This run uses the ASAP7 PDK with modified .lib files. The gates' delay, capacitance and power values were changed, so the results differ from those of the original ASAP7. The other PDK files (.lef, .gds, wire RC) are unchanged.

===== src/rtl/cal_pkg.sv =====
// Shared opcodes, state encoding and constants for the 4-bit calculator
// sequencing controller.
package cal_pkg;

  localparam logic [1:0] OP_ADD = 2'd0;
  localparam logic [1:0] OP_SUB = 2'd1;
  localparam logic [1:0] OP_MUL = 2'd2;
  localparam logic [1:0] OP_DIV = 2'd3;

  localparam logic [7:0] DIV0_RESULT = 8'hFF;

  typedef enum logic [1:0] {
    IDLE = 2'd0,
    EXEC = 2'd1,
    DIV  = 2'd2,
    DONE = 2'd3
  } cal_state_t;

endpackage


===== src/rtl/cal_add.sv =====
// 4-bit adder with carry out.
module cal_add (
  input  logic [3:0] a,
  input  logic [3:0] b,
  output logic [3:0] sum,
  output logic       carry
);

  assign {carry, sum} = {1'b0, a} + {1'b0, b};

endmodule


===== src/rtl/cal_div_step.sv =====
// One combinational iteration of a restoring divider.
module cal_div_step (
  input  logic [4:0] r,
  input  logic [3:0] q,
  input  logic [3:0] b,
  output logic [4:0] r_nx,
  output logic [3:0] q_nx
);

  logic [4:0] r_sh;
  logic [3:0] q_sh;

  always_comb begin
    r_sh = {r[3:0], q[3]};
    q_sh = {q[2:0], 1'b0};
    r_nx = r_sh;
    q_nx = q_sh;
    if (r_sh >= {1'b0, b}) begin
      r_nx = r_sh - {1'b0, b};
      q_nx = {q_sh[3:1], 1'b1};
    end
  end

endmodule


===== src/rtl/cal_mul.sv =====
// 4x4 unsigned multiplier with 8-bit product.
module cal_mul (
  input  logic [3:0] a,
  input  logic [3:0] b,
  output logic [7:0] prod
);

  assign prod = {4'b0, a} * {4'b0, b};

endmodule


===== src/rtl/cal_sub.sv =====
// 4-bit subtractor; borrow is set when a < b.
module cal_sub (
  input  logic [3:0] a,
  input  logic [3:0] b,
  output logic [3:0] diff,
  output logic       borrow
);

  assign {borrow, diff} = {1'b0, a} - {1'b0, b};

endmodule


===== src/rtl/cal_ctrl.sv =====
// Calculator sequencer: accepts one op, runs add/sub/mul or the iterative
// divider, and holds the 8-bit result until the consumer takes it.
module cal_ctrl
  import cal_pkg::*;
#(
  parameter int MUL_STAGES = 1
) (
  input  logic       clk,
  input  logic       rst,
  input  logic       in_valid,
  output logic       in_ready,
  input  logic [1:0] op,
  input  logic [3:0] a,
  input  logic [3:0] b,
  output logic       out_valid,
  input  logic       out_ready,
  output logic [7:0] result,
  output logic       flag,
  output logic       busy
);

  localparam logic [1:0] MUL_LAST = 2'(MUL_STAGES - 1);

  cal_state_t state_q, state_d;
  logic [1:0] op_q, op_d;
  logic [3:0] a_q, a_d;
  logic [3:0] b_q, b_d;
  logic [4:0] r_q, r_d;
  logic [3:0] qt_q, qt_d;
  logic [1:0] cnt_q, cnt_d;
  logic [7:0] res_q, res_d;
  logic       flag_q, flag_d;

  logic [3:0] sum, diff;
  logic       carry, borrow;
  logic [7:0] prod;
  logic [4:0] r_nx;
  logic [3:0] q_nx;

  cal_add u_add (.a(a_q), .b(b_q), .sum(sum), .carry(carry));
  cal_sub u_sub (.a(a_q), .b(b_q), .diff(diff), .borrow(borrow));
  cal_mul u_mul (.a(a_q), .b(b_q), .prod(prod));

  cal_div_step u_step (
    .r   (r_q),
    .q   (qt_q),
    .b   (b_q),
    .r_nx(r_nx),
    .q_nx(q_nx)
  );

  assign in_ready  = (state_q == IDLE) && !rst;
  assign out_valid = (state_q == DONE);
  assign busy      = (state_q != IDLE);
  assign result    = res_q;
  assign flag      = flag_q;

  always_comb begin
    state_d = state_q;
    op_d    = op_q;
    a_d     = a_q;
    b_d     = b_q;
    r_d     = r_q;
    qt_d    = qt_q;
    cnt_d   = cnt_q;
    res_d   = res_q;
    flag_d  = flag_q;
    unique case (state_q)
      IDLE: begin
        if (in_valid && in_ready) begin
          op_d  = op;
          a_d   = a;
          b_d   = b;
          r_d   = 5'd0;
          qt_d  = a;
          cnt_d = 2'd0;
          state_d = (op == OP_DIV && b != 4'd0) ? DIV : EXEC;
        end
      end
      EXEC: begin
        // Only MUL may dwell here; everything else captures at once.
        if (op_q != OP_MUL || cnt_q == MUL_LAST) begin
          cnt_d   = 2'd0;
          state_d = DONE;
          unique case (op_q)
            OP_ADD: begin
              res_d  = {3'b0, carry, sum};
              flag_d = carry;
            end
            OP_SUB: begin
              res_d  = {4'b0, diff};
              flag_d = borrow;
            end
            OP_MUL: begin
              res_d  = prod;
              flag_d = 1'b0;
            end
            default: begin
              res_d  = DIV0_RESULT;
              flag_d = 1'b1;
            end
          endcase
        end else begin
          cnt_d = cnt_q + 2'd1;
        end
      end
      DIV: begin
        r_d  = r_nx;
        qt_d = q_nx;
        if (cnt_q == 2'd3) begin
          res_d   = {r_nx[3:0], q_nx};
          flag_d  = 1'b0;
          cnt_d   = 2'd0;
          state_d = DONE;
        end else begin
          cnt_d = cnt_q + 2'd1;
        end
      end
      DONE: begin
        if (out_ready) state_d = IDLE;
      end
      default: state_d = IDLE;
    endcase
  end

  always_ff @(posedge clk) begin
    if (rst) begin
      state_q <= IDLE;
      op_q    <= 2'd0;
      a_q     <= 4'd0;
      b_q     <= 4'd0;
      r_q     <= 5'd0;
      qt_q    <= 4'd0;
      cnt_q   <= 2'd0;
      res_q   <= 8'h00;
      flag_q  <= 1'b0;
    end else begin
      state_q <= state_d;
      op_q    <= op_d;
      a_q     <= a_d;
      b_q     <= b_d;
      r_q     <= r_d;
      qt_q    <= qt_d;
      cnt_q   <= cnt_d;
      res_q   <= res_d;
      flag_q  <= flag_d;
    end
  end

endmodule

===== config.mk =====
export PLATFORM = asap7
export DESIGN_NAME = cal_ctrl
export DESIGN_NICKNAME = d
export VERILOG_FILES = /design/src/rtl/cal_pkg.sv /design/src/rtl/cal_add.sv /design/src/rtl/cal_div_step.sv /design/src/rtl/cal_mul.sv /design/src/rtl/cal_sub.sv /design/src/rtl/cal_ctrl.sv
export SDC_FILE = /design/constraint.sdc
export NUM_CORES = 1
export LEC_CHECK = 0
export ABC_CLOCK_PERIOD_IN_PS = 880
export BUFFER_PORTS_ARGS = -buffer_cell BUFx2_ASAP7_75t_R
export CAP_MARGIN = 20
export CORE_ASPECT_RATIO = 1.4
export CORE_MARGIN = 1
export CORE_UTILIZATION = 35
export CORNER = WC
export CTS_CLUSTER_SIZE = 30
export DETAILED_ROUTE_END_ITERATION = 10
export PLACE_DENSITY = 0.52
export REMOVE_ABC_BUFFERS = 1
export SYNTH_ARGS = -nofsm -noshare
export SYNTH_HDL_FRONTEND = slang
export SYNTH_SLANG_ARGS = --single-unit
export TNS_END_PERCENT = 100
export WC_NLDM_LIB_FILES = /design/modified/asap7sc7p5t_AO_RVT_SS_nldm_211120.lib /design/modified/asap7sc7p5t_INVBUF_RVT_SS_nldm_220122.lib /design/modified/asap7sc7p5t_OA_RVT_SS_nldm_211120.lib /design/modified/asap7sc7p5t_SIMPLE_RVT_SS_nldm_211120.lib /design/modified/asap7sc7p5t_SEQ_RVT_SS_nldm_220123.lib

===== constraint.sdc =====
# times in ps, capacitances in fF
create_clock -name clk -period 880 [get_ports clk]
set_clock_uncertainty 5 [all_clocks]
set_input_delay 176 -clock clk [delete_from_list [all_inputs] [get_ports clk]]
set_output_delay 176 -clock clk [all_outputs]
set_load 1 [all_outputs]

===== asap7_excerpts/config.mk =====
# From asap7/config.mk (excerpt)
# A value set with ?= is a default, which the design's own settings replace.
export DONT_USE_CELLS          = *x1p*_ASAP7* *xp*_ASAP7*
export DONT_USE_CELLS          += SDF* ICG*
export MIN_ROUTING_LAYER       ?= M2
export MIN_CLK_ROUTING_LAYER   ?= M4
export MAX_ROUTING_LAYER       ?= M7

===== asap7_excerpts/tech.lef =====
# From asap7/lef/asap7_tech_1x_201209.lef (excerpt)
LAYER M1
  TYPE ROUTING ;
  DIRECTION VERTICAL ;
  PITCH 0.036 ;
  WIDTH 0.018 ;
END M1
LAYER M2
  TYPE ROUTING ;
  DIRECTION HORIZONTAL ;
  WIDTH 0.018 ;
  PITCH 0.045 0.036 ;
END M2
LAYER M3
  TYPE ROUTING ;
  DIRECTION VERTICAL ;
  PITCH 0.036 ;
  WIDTH 0.018 ;
END M3
LAYER M4
  TYPE ROUTING ;
  DIRECTION HORIZONTAL ;
  PITCH 0.048 ;
  WIDTH 0.024 ;
END M4
LAYER M5
  TYPE ROUTING ;
  DIRECTION VERTICAL ;
  PITCH 0.048 ;
  WIDTH 0.024 ;
END M5
LAYER M6
  TYPE ROUTING ;
  DIRECTION HORIZONTAL ;
  PITCH 0.064 ;
  WIDTH 0.032 ;
END M6
LAYER M7
  TYPE ROUTING ;
  DIRECTION VERTICAL ;
  PITCH 0.064 ;
  WIDTH 0.032 ;
  TYPE ROUTING ;
  DIRECTION VERTICAL ;
END M7
# From asap7/lef/asap7sc7p5t_28_R_1x_220121a.lef (excerpt)
SITE asap7sc7p5t
  CLASS CORE ;
  SIZE 0.054 BY 0.270 ;
END asap7sc7p5t

===== asap7_excerpts/setRC.tcl =====
# From asap7/setRC.tcl (excerpt)
# Resistance in kohm and capacitance in fF, per um of wire. Final timing uses extracted values instead.
set_layer_rc -layer M2 -resistance 4.62311E-02 -capacitance 1.84542E-01
set_layer_rc -layer M3 -resistance 3.63251E-02 -capacitance 1.53955E-01
set_layer_rc -layer M4 -resistance 2.03083E-02 -capacitance 1.89434E-01
set_layer_rc -layer M5 -resistance 1.93005E-02 -capacitance 1.71593E-01
set_layer_rc -layer M6 -resistance 1.18619E-02 -capacitance 1.76146E-01
set_layer_rc -layer M7 -resistance 1.25311E-02 -capacitance 1.47030E-01
set_wire_rc -signal -resistance 3.23151E-02 -capacitance 1.73323E-01
set_wire_rc -clock -resistance 5.13971E-02 -capacitance 1.44549E-01

===== asap7_excerpts/modified/cells.lib =====
/* modified .lib: these are not the original PDK's values */
/* An excerpt, not the whole library; the values are the modified ones that the flow read. It holds,
   for a selection of cell families, the type with the most total area after synthesis. It also
   covers part of the worst setup path after synthesis. Delay tables are given for some arcs of that
   path, cut to the rows and columns near its slews and loads. Where several tables fit an arc's
   edges, the slowest sets its delay; tables that set no delay on this path are left out. Further
   tables are examples, with their first few index points only. Units and nominal conditions, the
   same in each file, are given once. Other cells, attributes and tables are omitted. */
/* /design/modified/asap7sc7p5t_AO_RVT_SS_nldm_211120.lib (modified) */
library (asap7sc7p5t_AO_RVT_SS_nldm_211120) {
  delay_model : table_lookup;
  capacitive_load_unit (1,ff);
  leakage_power_unit : "1pW";
  time_unit : "1ps";
  voltage_unit : "1V";
  nom_voltage : 0.63;
  lu_table_template (delay_template_7x7_x1) {
    variable_1 : input_net_transition;
    variable_2 : total_output_net_capacitance;
  }
  cell (AO21x1_ASAP7_75t_R) {
    area : 0.08748;
    leakage_power () {
      value : 1116.9;
    }
    pin (Y) {
      direction : output;
      function : "(A1 * A2) + (B)";
      max_capacitance : 46.08;
    }
    pin (A1) {
      direction : input;
      capacitance : 0.499071;
    }
    pin (A2) {
      direction : input;
      capacitance : 0.512404;
    }
    pin (B) {
      direction : input;
      capacitance : 0.513267;
    }
  }
  cell (AOI211x1_ASAP7_75t_R) {
    area : 0.17496;
    pin (Y) {
      direction : output;
      function : "(!A1 * !B * !C) + (!A2 * !B * !C)";
      max_capacitance : 46.08;
      timing () {
        related_pin : "A1";
        timing_sense : negative_unate;
        timing_type : combinational;
        cell_rise (delay_template_7x7_x1) {
          index_1 ("5, 10, 20, 40");
          index_2 ("0.72, 1.44, 2.88");
          values ( \
            "18.8544, 25.4374, 38.548", \
            "20.1906, 26.7789, 39.8988", \
            "22.3143, 28.9438, 42.0716", \
            "25.663, 32.6466, 45.829" \
          );
        }
      }
    }
    pin (A1) {
      direction : input;
      capacitance : 0.737909;
    }
    pin (A2) {
      direction : input;
      capacitance : 0.817576;
    }
    pin (B) {
      direction : input;
      capacitance : 0.795513;
    }
    pin (C) {
      direction : input;
      capacitance : 0.877277;
    }
  }
}
/* /design/modified/asap7sc7p5t_INVBUF_RVT_SS_nldm_220122.lib (modified) */
library (asap7sc7p5t_INVBUF_RVT_SS_nldm_211120) {
  lu_table_template (delay_template_7x7_x1) {
    variable_1 : input_net_transition;
    variable_2 : total_output_net_capacitance;
  }
  cell (BUFx2_ASAP7_75t_R) {
    area : 0.0729;
    leakage_power () {
      value : 905.232;
    }
    pin (Y) {
      direction : output;
      function : "A";
      max_capacitance : 92.16;
      timing () {
        related_pin : "A";
        timing_sense : positive_unate;
        timing_type : combinational;
        cell_fall (delay_template_7x7_x1) {
          index_1 ("20, 40, 80");
          index_2 ("5.76, 11.52");
          values ( \
            "36.4058, 48.0074", \
            "42.0114, 53.4927", \
            "51.3781, 63.0427" \
          );
        }
      }
    }
    pin (A) {
      direction : input;
      capacitance : 0.531825;
    }
  }
  cell (INVx1_ASAP7_75t_R) {
    area : 0.04374;
    leakage_power () {
      value : 502.082;
    }
    pin (Y) {
      direction : output;
      function : "!A";
      max_capacitance : 46.08;
      timing () {
        related_pin : "A";
        timing_sense : negative_unate;
        timing_type : combinational;
        cell_rise (delay_template_7x7_x1) {
          index_1 ("20, 40, 80");
          index_2 ("0.72, 1.44, 2.88");
          values ( \
            "11.4075, 15.0216, 21.9867", \
            "15.1258, 20.1197, 27.6793", \
            "20.0474, 27.0011, 37.443" \
          );
        }
      }
    }
    pin (A) {
      direction : input;
      capacitance : 0.636643;
    }
  }
}
/* /design/modified/asap7sc7p5t_OA_RVT_SS_nldm_211120.lib (modified) */
library (asap7sc7p5t_OA_RVT_SS_nldm_211120) {
  lu_table_template (delay_template_7x7_x1) {
    variable_1 : input_net_transition;
    variable_2 : total_output_net_capacitance;
  }
  power_lut_template (power_template_7x7_x1) {
    variable_1 : input_transition_time;
    variable_2 : total_output_net_capacitance;
  }
  cell (OA21x2_ASAP7_75t_R) {
    area : 0.10206;
    leakage_power () {
      value : 1272.8;
    }
    pin (Y) {
      direction : output;
      function : "(A1 * B) + (A2 * B)";
      max_capacitance : 92.16;
      internal_power () {
        related_pin : "B";
        when : "(!A1 * A2)";
        rise_power (power_template_7x7_x1) {
          index_1 ("5, 10, 20");
          index_2 ("1.44, 2.88");
          values ( \
            "0.0743332, 0.0775985", \
            "0.0732931, 0.0764435", \
            "0.0715365, 0.0743893" \
          );
        }
      }
    }
    pin (A1) {
      direction : input;
      capacitance : 0.513005;
    }
    pin (A2) {
      direction : input;
      capacitance : 0.542924;
    }
    pin (B) {
      direction : input;
      capacitance : 0.531608;
    }
  }
  cell (OAI22x1_ASAP7_75t_R) {
    area : 0.1458;
    pin (Y) {
      direction : output;
      function : "(!A1 * !A2) + (!B1 * !B2)";
      max_capacitance : 46.08;
      timing () {
        related_pin : "A2";
        timing_sense : negative_unate;
        timing_type : combinational;
        when : "(!A1 * B1 * !B2)";
        cell_rise (delay_template_7x7_x1) {
          index_1 ("20, 40, 80");
          index_2 ("0.72, 1.44, 2.88");
          values ( \
            "17.7636, 22.1359, 30.8101", \
            "22.4852, 27.7161, 36.4333", \
            "28.7041, 35.5552, 46.7249" \
          );
        }
      }
    }
    pin (A1) {
      direction : input;
      capacitance : 0.986373;
    }
    pin (A2) {
      direction : input;
      capacitance : 1.12479;
    }
    pin (B1) {
      direction : input;
      capacitance : 0.900174;
    }
    pin (B2) {
      direction : input;
      capacitance : 1.03847;
    }
  }
}
/* /design/modified/asap7sc7p5t_SIMPLE_RVT_SS_nldm_211120.lib (modified) */
library (asap7sc7p5t_SIMPLE_RVT_SS_nldm_211120) {
  lu_table_template (delay_template_7x7_x1) {
    variable_1 : input_net_transition;
    variable_2 : total_output_net_capacitance;
  }
  power_lut_template (power_template_7x7_x1) {
    variable_1 : input_transition_time;
    variable_2 : total_output_net_capacitance;
  }
  cell (AND2x2_ASAP7_75t_R) {
    area : 0.08748;
    leakage_power () {
      value : 1942.28;
    }
    pin (Y) {
      direction : output;
      function : "(A * B)";
      max_capacitance : 92.16;
      timing () {
        related_pin : "A";
        timing_sense : positive_unate;
        timing_type : combinational;
        cell_rise (delay_template_7x7_x1) {
          index_1 ("5, 10");
          index_2 ("1.44, 2.88, 5.76");
          values ( \
            "31.1648, 37.4136, 48.4198", \
            "32.7352, 38.981, 49.9949" \
          );
        }
      }
    }
    pin (A) {
      direction : input;
      capacitance : 0.366947;
    }
    pin (B) {
      direction : input;
      capacitance : 0.402118;
    }
  }
  cell (FAx1_ASAP7_75t_R) {
    area : 0.20412;
    leakage_power () {
      value : 1408.29;
    }
    pin (CON) {
      direction : output;
      function : "(!A * !B) + (!A * !CI) + (!B * !CI)";
      max_capacitance : 46.08;
      internal_power () {
        related_pin : "CI";
        when : "(!A * B)";
        rise_power (power_template_7x7_x1) {
          index_1 ("5, 10, 20");
          index_2 ("0.72, 1.44, 2.88");
          values ( \
            "0.144347, 0.144861, 0.145538", \
            "0.143467, 0.144355, 0.145201", \
            "0.141232, 0.142338, 0.143686" \
          );
        }
      }
    }
    pin (SN) {
      direction : output;
      function : "(A * B * !CI) + (A * !B * CI) + (!A * B * CI) + (!A * !B * !CI)";
      max_capacitance : 46.08;
      timing () {
        related_pin : "CON";
        timing_sense : negative_unate;
        timing_type : combinational_fall;
        when : "(A * B * !CI)";
        cell_fall (delay_template_7x7_x1) {
          index_1 ("80, 160");
          index_2 ("1.44, 2.88, 5.76");
          values ( \
            "43.3504, 57.5621, 79.8832", \
            "58.0932, 77.6932, 107.467" \
          );
        }
      }
    }
    pin (A) {
      direction : input;
      capacitance : 1.42921;
    }
    pin (B) {
      direction : input;
      capacitance : 1.5638;
    }
    pin (CI) {
      direction : input;
      capacitance : 1.18668;
    }
  }
  cell (NAND2x1_ASAP7_75t_R) {
    area : 0.08748;
    leakage_power () {
      value : 489.552;
    }
    pin (Y) {
      direction : output;
      function : "(!A) + (!B)";
      max_capacitance : 46.08;
      timing () {
        related_pin : "A";
        timing_sense : negative_unate;
        timing_type : combinational;
        cell_rise (delay_template_7x7_x1) {
          index_1 ("5, 10");
          index_2 ("0.72, 1.44");
          values ( \
            "10.4164, 13.7193", \
            "11.5605, 14.8918" \
          );
        }
      }
    }
    pin (A) {
      direction : input;
      capacitance : 0.971144;
    }
    pin (B) {
      direction : input;
      capacitance : 0.970666;
    }
  }
  cell (NOR2x1_ASAP7_75t_R) {
    area : 0.08748;
    leakage_power () {
      value : 568.063;
    }
    pin (Y) {
      direction : output;
      function : "(!A * !B)";
      max_capacitance : 46.08;
      timing () {
        related_pin : "A";
        timing_sense : negative_unate;
        timing_type : combinational;
        cell_rise (delay_template_7x7_x1) {
          index_1 ("5, 10");
          index_2 ("0.72, 1.44, 2.88");
          values ( \
            "13.9447, 18.5948, 27.7935", \
            "15.5768, 20.2614, 29.4979" \
          );
        }
      }
    }
    pin (A) {
      direction : input;
      capacitance : 0.723958;
    }
    pin (B) {
      direction : input;
      capacitance : 0.735854;
    }
  }
  cell (OR2x2_ASAP7_75t_R) {
    area : 0.08748;
    leakage_power () {
      value : 749.944;
    }
    pin (Y) {
      direction : output;
      function : "(A) + (B)";
      max_capacitance : 92.16;
      timing () {
        related_pin : "A";
        timing_sense : positive_unate;
        timing_type : combinational;
        cell_fall (delay_template_7x7_x1) {
          index_1 ("10, 20, 40");
          index_2 ("1.44, 2.88");
          values ( \
            "26.9091, 30.7337", \
            "28.7706, 32.5939", \
            "32.3269, 36.1259" \
          );
        }
      }
    }
    pin (A) {
      direction : input;
      capacitance : 0.520337;
    }
    pin (B) {
      direction : input;
      capacitance : 0.535503;
    }
  }
  cell (XNOR2x2_ASAP7_75t_R) {
    area : 0.16038;
    leakage_power () {
      value : 1377.58;
    }
    pin (Y) {
      direction : output;
      function : "(A * B) + (!A * !B)";
      max_capacitance : 92.16;
      timing () {
        related_pin : "A";
        timing_sense : negative_unate;
        timing_type : combinational;
        when : "!B";
        cell_rise (delay_template_7x7_x1) {
          index_1 ("10, 20");
          index_2 ("1.44, 2.88, 5.76");
          values ( \
            "40.8247, 45.5927, 54.3546", \
            "43.101, 47.8774, 56.6513" \
          );
        }
      }
    }
    pin (A) {
      direction : input;
      capacitance : 0.811972;
    }
    pin (B) {
      direction : input;
      capacitance : 0.772912;
    }
  }
}
/* /design/modified/asap7sc7p5t_SEQ_RVT_SS_nldm_220123.lib (modified) */
library (asap7sc7p5t_SEQ_RVT_SS_nldm_220123) {
  lu_table_template (delay_template_7x7) {
    variable_1 : input_net_transition;
    variable_2 : total_output_net_capacitance;
  }
  power_lut_template (passive_power_template_7x1) {
    variable_1 : input_transition_time;
  }
  cell (DFFHQNx1_ASAP7_75t_R) {
    area : 0.2916;
    leakage_power () {
      value : 2550.07;
    }
    pin (QN) {
      direction : output;
      function : "IQN";
      max_capacitance : 46.08;
      timing () {
        related_pin : "CLK";
        timing_sense : non_unate;
        timing_type : rising_edge;
        cell_fall (delay_template_7x7) {
          index_1 ("5, 10");
          index_2 ("0.72, 1.44, 2.88");
          values ( \
            "74.4588, 83.4316, 97.5558", \
            "76.4167, 85.3849, 99.5232" \
          );
        }
      }
    }
    pin (CLK) {
      direction : input;
      capacitance : 0.41984;
      internal_power () {
        when : "(!D * !QN)";
        fall_power (passive_power_template_7x1) {
          index_1 ("5, 10");
          values ( \
            "0.356529, 0.354867" \
          );
        }
      }
    }
    pin (D) {
      direction : input;
      capacitance : 0.493242;
    }
    ff (IQN,IQNN) {
      clocked_on : "CLK";
      next_state : "!D";
    }
  }
}

(results with the modified .lib)
[The excerpt's cells in the synthesized netlist]
Cells by type
  DFFHQNx1: number 31, area of all instances 9.040 um2
  OA21x2: number 26, area of all instances 2.654 um2
  FAx1: number 10, area of all instances 2.041 um2
  XNOR2x2: number 10, area of all instances 1.604 um2
  AO21x1: number 18, area of all instances 1.575 um2
  INVx1: number 35, area of all instances 1.531 um2
  AOI211x1: number 8, area of all instances 1.400 um2
  NAND2x1: number 16, area of all instances 1.400 um2
  NOR2x1: number 16, area of all instances 1.400 um2
  OR2x2: number 14, area of all instances 1.225 um2
  BUFx2: number 14, area of all instances 1.021 um2
  AND2x2: number 8, area of all instances 0.700 um2
  OAI22x1: number 2, area of all instances 0.292 um2
  types not in the excerpt (21): number 87, area of all instances 10.468 um2
  total: number 295, area of all instances 36.348 um2

[Worst setup path after synthesis, arc by arc]
Ideal clock, no wire load.
Launch
  path kind: reg-to-reg
  launch clock arrival: 0.0 ps
Arc by arc
  DFFHQNx1: pins CLK -> QN, edges rise -> fall, input transition 0.0 ps, load capacitance 2.21 fF, arc delay 89.0 ps, arrival at the output 89.0 ps
  BUFx2: pins A -> Y, edges fall -> fall, input transition 51.8 ps, load capacitance 6.38 fF, arc delay 46.0 ps, arrival at the output 135.0 ps
  OR2x2: pins A -> Y, edges fall -> fall, input transition 31.3 ps, load capacitance 0.81 fF, arc delay 29.1 ps, arrival at the output 164.1 ps
  XNOR2x2: pins A -> Y, edges fall -> rise, input transition 10.7 ps, load capacitance 0.77 fF, arc delay 38.8 ps, arrival at the output 202.9 ps
  XNOR2x2: pins B -> Y, edges rise -> fall, input transition 13.9 ps, load capacitance 1.56 fF, arc delay 49.7 ps, arrival at the output 252.6 ps
  FAx1: pins B -> CON, edges fall -> rise, input transition 17.8 ps, load capacitance 3.26 fF, arc delay 72.7 ps, arrival at the output 325.2 ps
  FAx1: pins CON -> SN, edges rise -> fall, input transition 130.6 ps, load capacitance 1.70 fF, arc delay 55.9 ps, arrival at the output 381.1 ps
  INVx1: pins A -> Y, edges fall -> rise, input transition 68.7 ps, load capacitance 1.56 fF, arc delay 25.9 ps, arrival at the output 407.0 ps
  FAx1: pins B -> CON, edges rise -> fall, input transition 31.0 ps, load capacitance 2.08 fF, arc delay 46.2 ps, arrival at the output 453.2 ps
  OA21x2: pins B -> Y, edges fall -> fall, input transition 62.9 ps, load capacitance 0.35 fF, arc delay 35.7 ps, arrival at the output 488.9 ps
  AO22x1: pins B1 -> Y, edges fall -> fall, input transition 11.3 ps, load capacitance 0.75 fF, arc delay 37.6 ps, arrival at the output 526.5 ps
  MAJx2: pins C -> Y, edges fall -> fall, input transition 18.1 ps, load capacitance 1.12 fF, arc delay 46.9 ps, arrival at the output 573.4 ps
  OAI22x1: pins A2 -> Y, edges fall -> rise, input transition 21.1 ps, load capacitance 0.81 fF, arc delay 18.6 ps, arrival at the output 592.0 ps
  XOR2x2: pins B -> Y, edges rise -> fall, input transition 28.0 ps, load capacitance 0.74 fF, arc delay 39.0 ps, arrival at the output 630.9 ps
  AOI211x1: pins A1 -> Y, edges fall -> rise, input transition 13.9 ps, load capacitance 0.49 fF, arc delay 18.9 ps, arrival at the output 649.9 ps
At the end point
  arrival: 649.9 ps
  required time: 842.7 ps
  slack: 192.8 ps

(results with the modified .lib)
==> impl_metrics.csv <==
group,metric,value,unit
global_route,grt_pass1_vias,2453,
synth,ys_seq_area_share,24.9,%
global_route,grt_max_degree,30,
setup_path,ff2ff_setup_slack,180,ps
sta,rsz0062_at_grt,"no",
setup_path,r2r-end,"result[6]$_SDFFE_PP0P_",
cts,clk_pin_slew,24,ps
cts,clkLatencyLatePin,62,ps
final_layout,drive_gt1_share,38.7,%
power,pwr-share-comb,58.8,%
route,wl_per_cell,1.78,um
sta,max-slew-margin-rel,29.2,%
cts,postCtsSetupBuffers,0,
worst_hold_path,worstHoldStart,"result[3]$_SDFFE_PP0P_",
placement,preCtsSetupSlack,178,ps
cts,root_buffer,"BUFx4",
synth,ys_types,34,
sta,slew_viol_final,0,
synth,synth_area,36.3,um^2
setup_path,cp-end-kind,"flop",
setup_path,rr_startpoint,"b_q[3]$_SDFFE_PP0P_",
route,drt_iter0_markers,84,
floorplan,die_y,14.1,um
sta,fmax,1430,MHz
power,switchingPower,0.0891,mW
floorplan,dieArea,149,um^2
final_layout,final_cells,401,
cts,cts_resized,0,
power,power.internal,0.0897,mW
worst_hold_path,hold_path_class,"flop to flop",
final_layout,final_core_util,39.3,%
run,cap_violations,0,
sta,fin_setup_tns,0,ps
synth,synthArstFlopShare,0,%
placement,io_buffers,25,
synth,postSynthCellCount,295,
global_route,grt_pass1_wl,1180,um
setup_path,critPathLaunch,"b_q[3]$_SDFFE_PP0P_",
cts,h-tree-depth,2,
placement,place_area,39.5,um^2
cts,clock_path_buffers,2,
final_layout,final.fill_count,558,
floorplan,initial_core_util,35.6,%
cts,clock-sinks,31,
synth,yosys_most_used_dff,"DFFHQNx1",
outcome,status,"finished, final reports clean",
power,pwr-share-seq,32.0,%
setup_path,critPathLaunchType,"flop",
final_layout,multi_input_area,24.1,um^2
placement,gp_congestion,0.530,
final_layout,seqCellArea,9.04,um^2
worst_hold_path,hold-path-cell-count,1,
sta,finalWorstSetupSlack,180,ps
floorplan,io_pins,26,
route,vias_per_cell,6.32,
final_layout,antenna_cells,0,
power,power.leakage,272,nW
setup_path,worst-r2r-cell-count,13,
cts,cts_tree,"done",
cts,ctsHoldBuffers,0,
setup_path,cp_data_required_time,914,ps
sta,worst_slew_pin_slew,227,ps
synth,yosysWarnings,1,
sta,setup_viol,0,
sta,timing_hold_violations_final,0,
setup_path,crit_type,"flop to flop",
route,drc_errors,0,
final_layout,final_area,40.1,um^2
global_route,track_usage,6.24,%
worst_hold_path,min_to,"result[3]$_SDFFE_PP0P_",
synth,ys_seq_elements,31,
power,powerDensity,4460,mW/mm^2
power,power_frac_clock,9.1,%
route,vias,2536,
route,drt-pass1-iter-count,3,
floorplan,num_rows,44,
final_layout,fin_nets,337,
final_layout,area_delta_synth_final,10.4,%
power,vdd.ir_drop.worst,0.852,mV
sta,layout_min_cycle_time,700,ps
route,drt_wl_total,715,um
placement,dp_hpwl,573,um
setup_path,worstPathArrival,735,ps
power,switching_share,49.8,%
route,postRouteAntennaNets,0,
placement,dpl.cell_count,394,
floorplan,die_w,10.6,um
global_route,grt_overflow_total,0,
setup_path,path_max_fanout,13,
synth,syn_avg_cell_area,0.123,um^2
cts,numCtsBuffers,5,
floorplan,core_area,102,um^2
sta,fin_crit_sh,79.6,%
power by group through the flow:
stage,clock network (mW),registers (mW),logic [mW]
after floorplan,0,0.0604,0.0838
after global placement,0,0.0584,0.107
after detailed placement,0,0.0585,0.106
after CTS,0.0167,0.0575,0.107
after global routing,0.0180,0.0588,0.113
final,0.0164,0.0573,0.105
layout make-up:
class	instances	area share, %
clock buffers	6	1.45
clock inverters	1	0.182
inverters	35	3.82
multi-input cells	210	60.2
flip-flops and latches	31	22.5
well taps	88	6.40
repair buffers	30	5.45
cells in the final DEF (no fill, tap or decap), types with 5 or more instances in the layout:
master    count
INVx1        35
DFFHQNx1     31
BUFx2        31
OA21x2       26
AO21x1       18
NOR2x1       16
NAND2x1      16
OAI21x1      15
OR2x2        14
OR3x1        11
OA211x2      11
XNOR2x2      10
FAx1         10
AND2x2        8
AOI211x1      8
AOI21x1       6
AND3x1        5
MAJx2         5
BUFx4         5
cell families (layout without fill, tap and decap cells):
family                   after synthesis  after routing  synth area share (%)
AO/OA/AOI/OAI                         99             99                  31.9
XOR/XNOR                              16             16                  7.22
adder cells (fa/ha/maj)               15             15                  7.42
buffers and inverters                 54             72                  8.70
flip-flops                            31             31                  24.9
AND/OR/NAND/NOR                       80             80                  19.9
cells in the mapped netlist, types with 3 or more instances:
cell type | number | share of area [%]
OA22x2 | 4 | 1.6
AO221x1 | 4 | 1.6
AND4x1 | 4 | 1.1
AOI211x1 | 8 | 3.9
AO21x1 | 18 | 4.3
XNOR2x2 | 10 | 4.4
OA21x2 | 26 | 7.3
FAx1 | 10 | 5.6
DFFHQNx1 | 31 | 25
OR4x1 | 3 | 0.84
BUFx6f | 3 | 1.2
OR2x2 | 14 | 3.4
XNOR2x1 | 4 | 1.9
OA211x2 | 11 | 3.5
NOR2x1 | 16 | 3.9
OAI21x1 | 15 | 4.8
INVx1 | 35 | 4.2
NAND2x1 | 16 | 3.9
AND2x2 | 8 | 1.9
MAJx2 | 5 | 1.8
AOI21x1 | 6 | 1.9
BUFx2 | 14 | 2.8
AND3x1 | 5 | 1.2
OR3x1 | 11 | 2.6
flip-flops by register name (all words and copies together) (netlist names):
register  flops
a_q           4
b_q           4
cnt_q         2
flag          1
op_q          2
qt_q          4
r_q           4
result        8
state_q       2
layer usage:
metal / routed length (um) / part of all wire, % / global-route usage, % / vias to the layer above
M3: 382 / 53 / 13.6 / 65
M4: 34 / 4.8 / 1.67 / 14
M1: - / - / - / 1023
M2: 281 / 39 / 12.9 / 1434
M6: 0 / 0 / 0 / 0
M5: 16 / 2.2 / 1.96 / 0
M7: 0 / 0 / 0 / -
critical path, cell delays in order, from the launching register on:
cell and delay (ps):
DFFHQNx1 80, BUFx2 47, OR2x2 32, XNOR2x2 39
XNOR2x2 50, FAx1 142, INVx1 31, FAx1 51
OA21x2 37, AO22x1 38, MAJx2 47, OAI22x1 19
XOR2x2 39, AOI211x1 20
through the flow:
| stage | hold WS (ps) | total power, mW |
|---|---|---|
| global route | 90.2 | 0.190 |
| CTS | 87.2 | 0.181 |
| finish | 86.3 | 0.179 |
| floorplan | 81.0 | 0.144 |
| detailed placement | 86.6 | 0.165 |
| global placement | 84.6 | 0.165 |
worst max-delay path by stage:
stage	end	slack [ps]	cells after the start
2_1_floorplan	result[6]$_SDFFE_PP0P_	168	12
3_3_place_gp	result[6]$_SDFFE_PP0P_	191	13
3_5_place_dp	result[6]$_SDFFE_PP0P_	178	13
4_1_cts	result[6]$_SDFFE_PP0P_	178	13
5_1_grt	result[6]$_SDFFE_PP0P_	147	13
6_report	result[6]$_SDFFE_PP0P_	180	13
(Power assumes the default switching activity.)
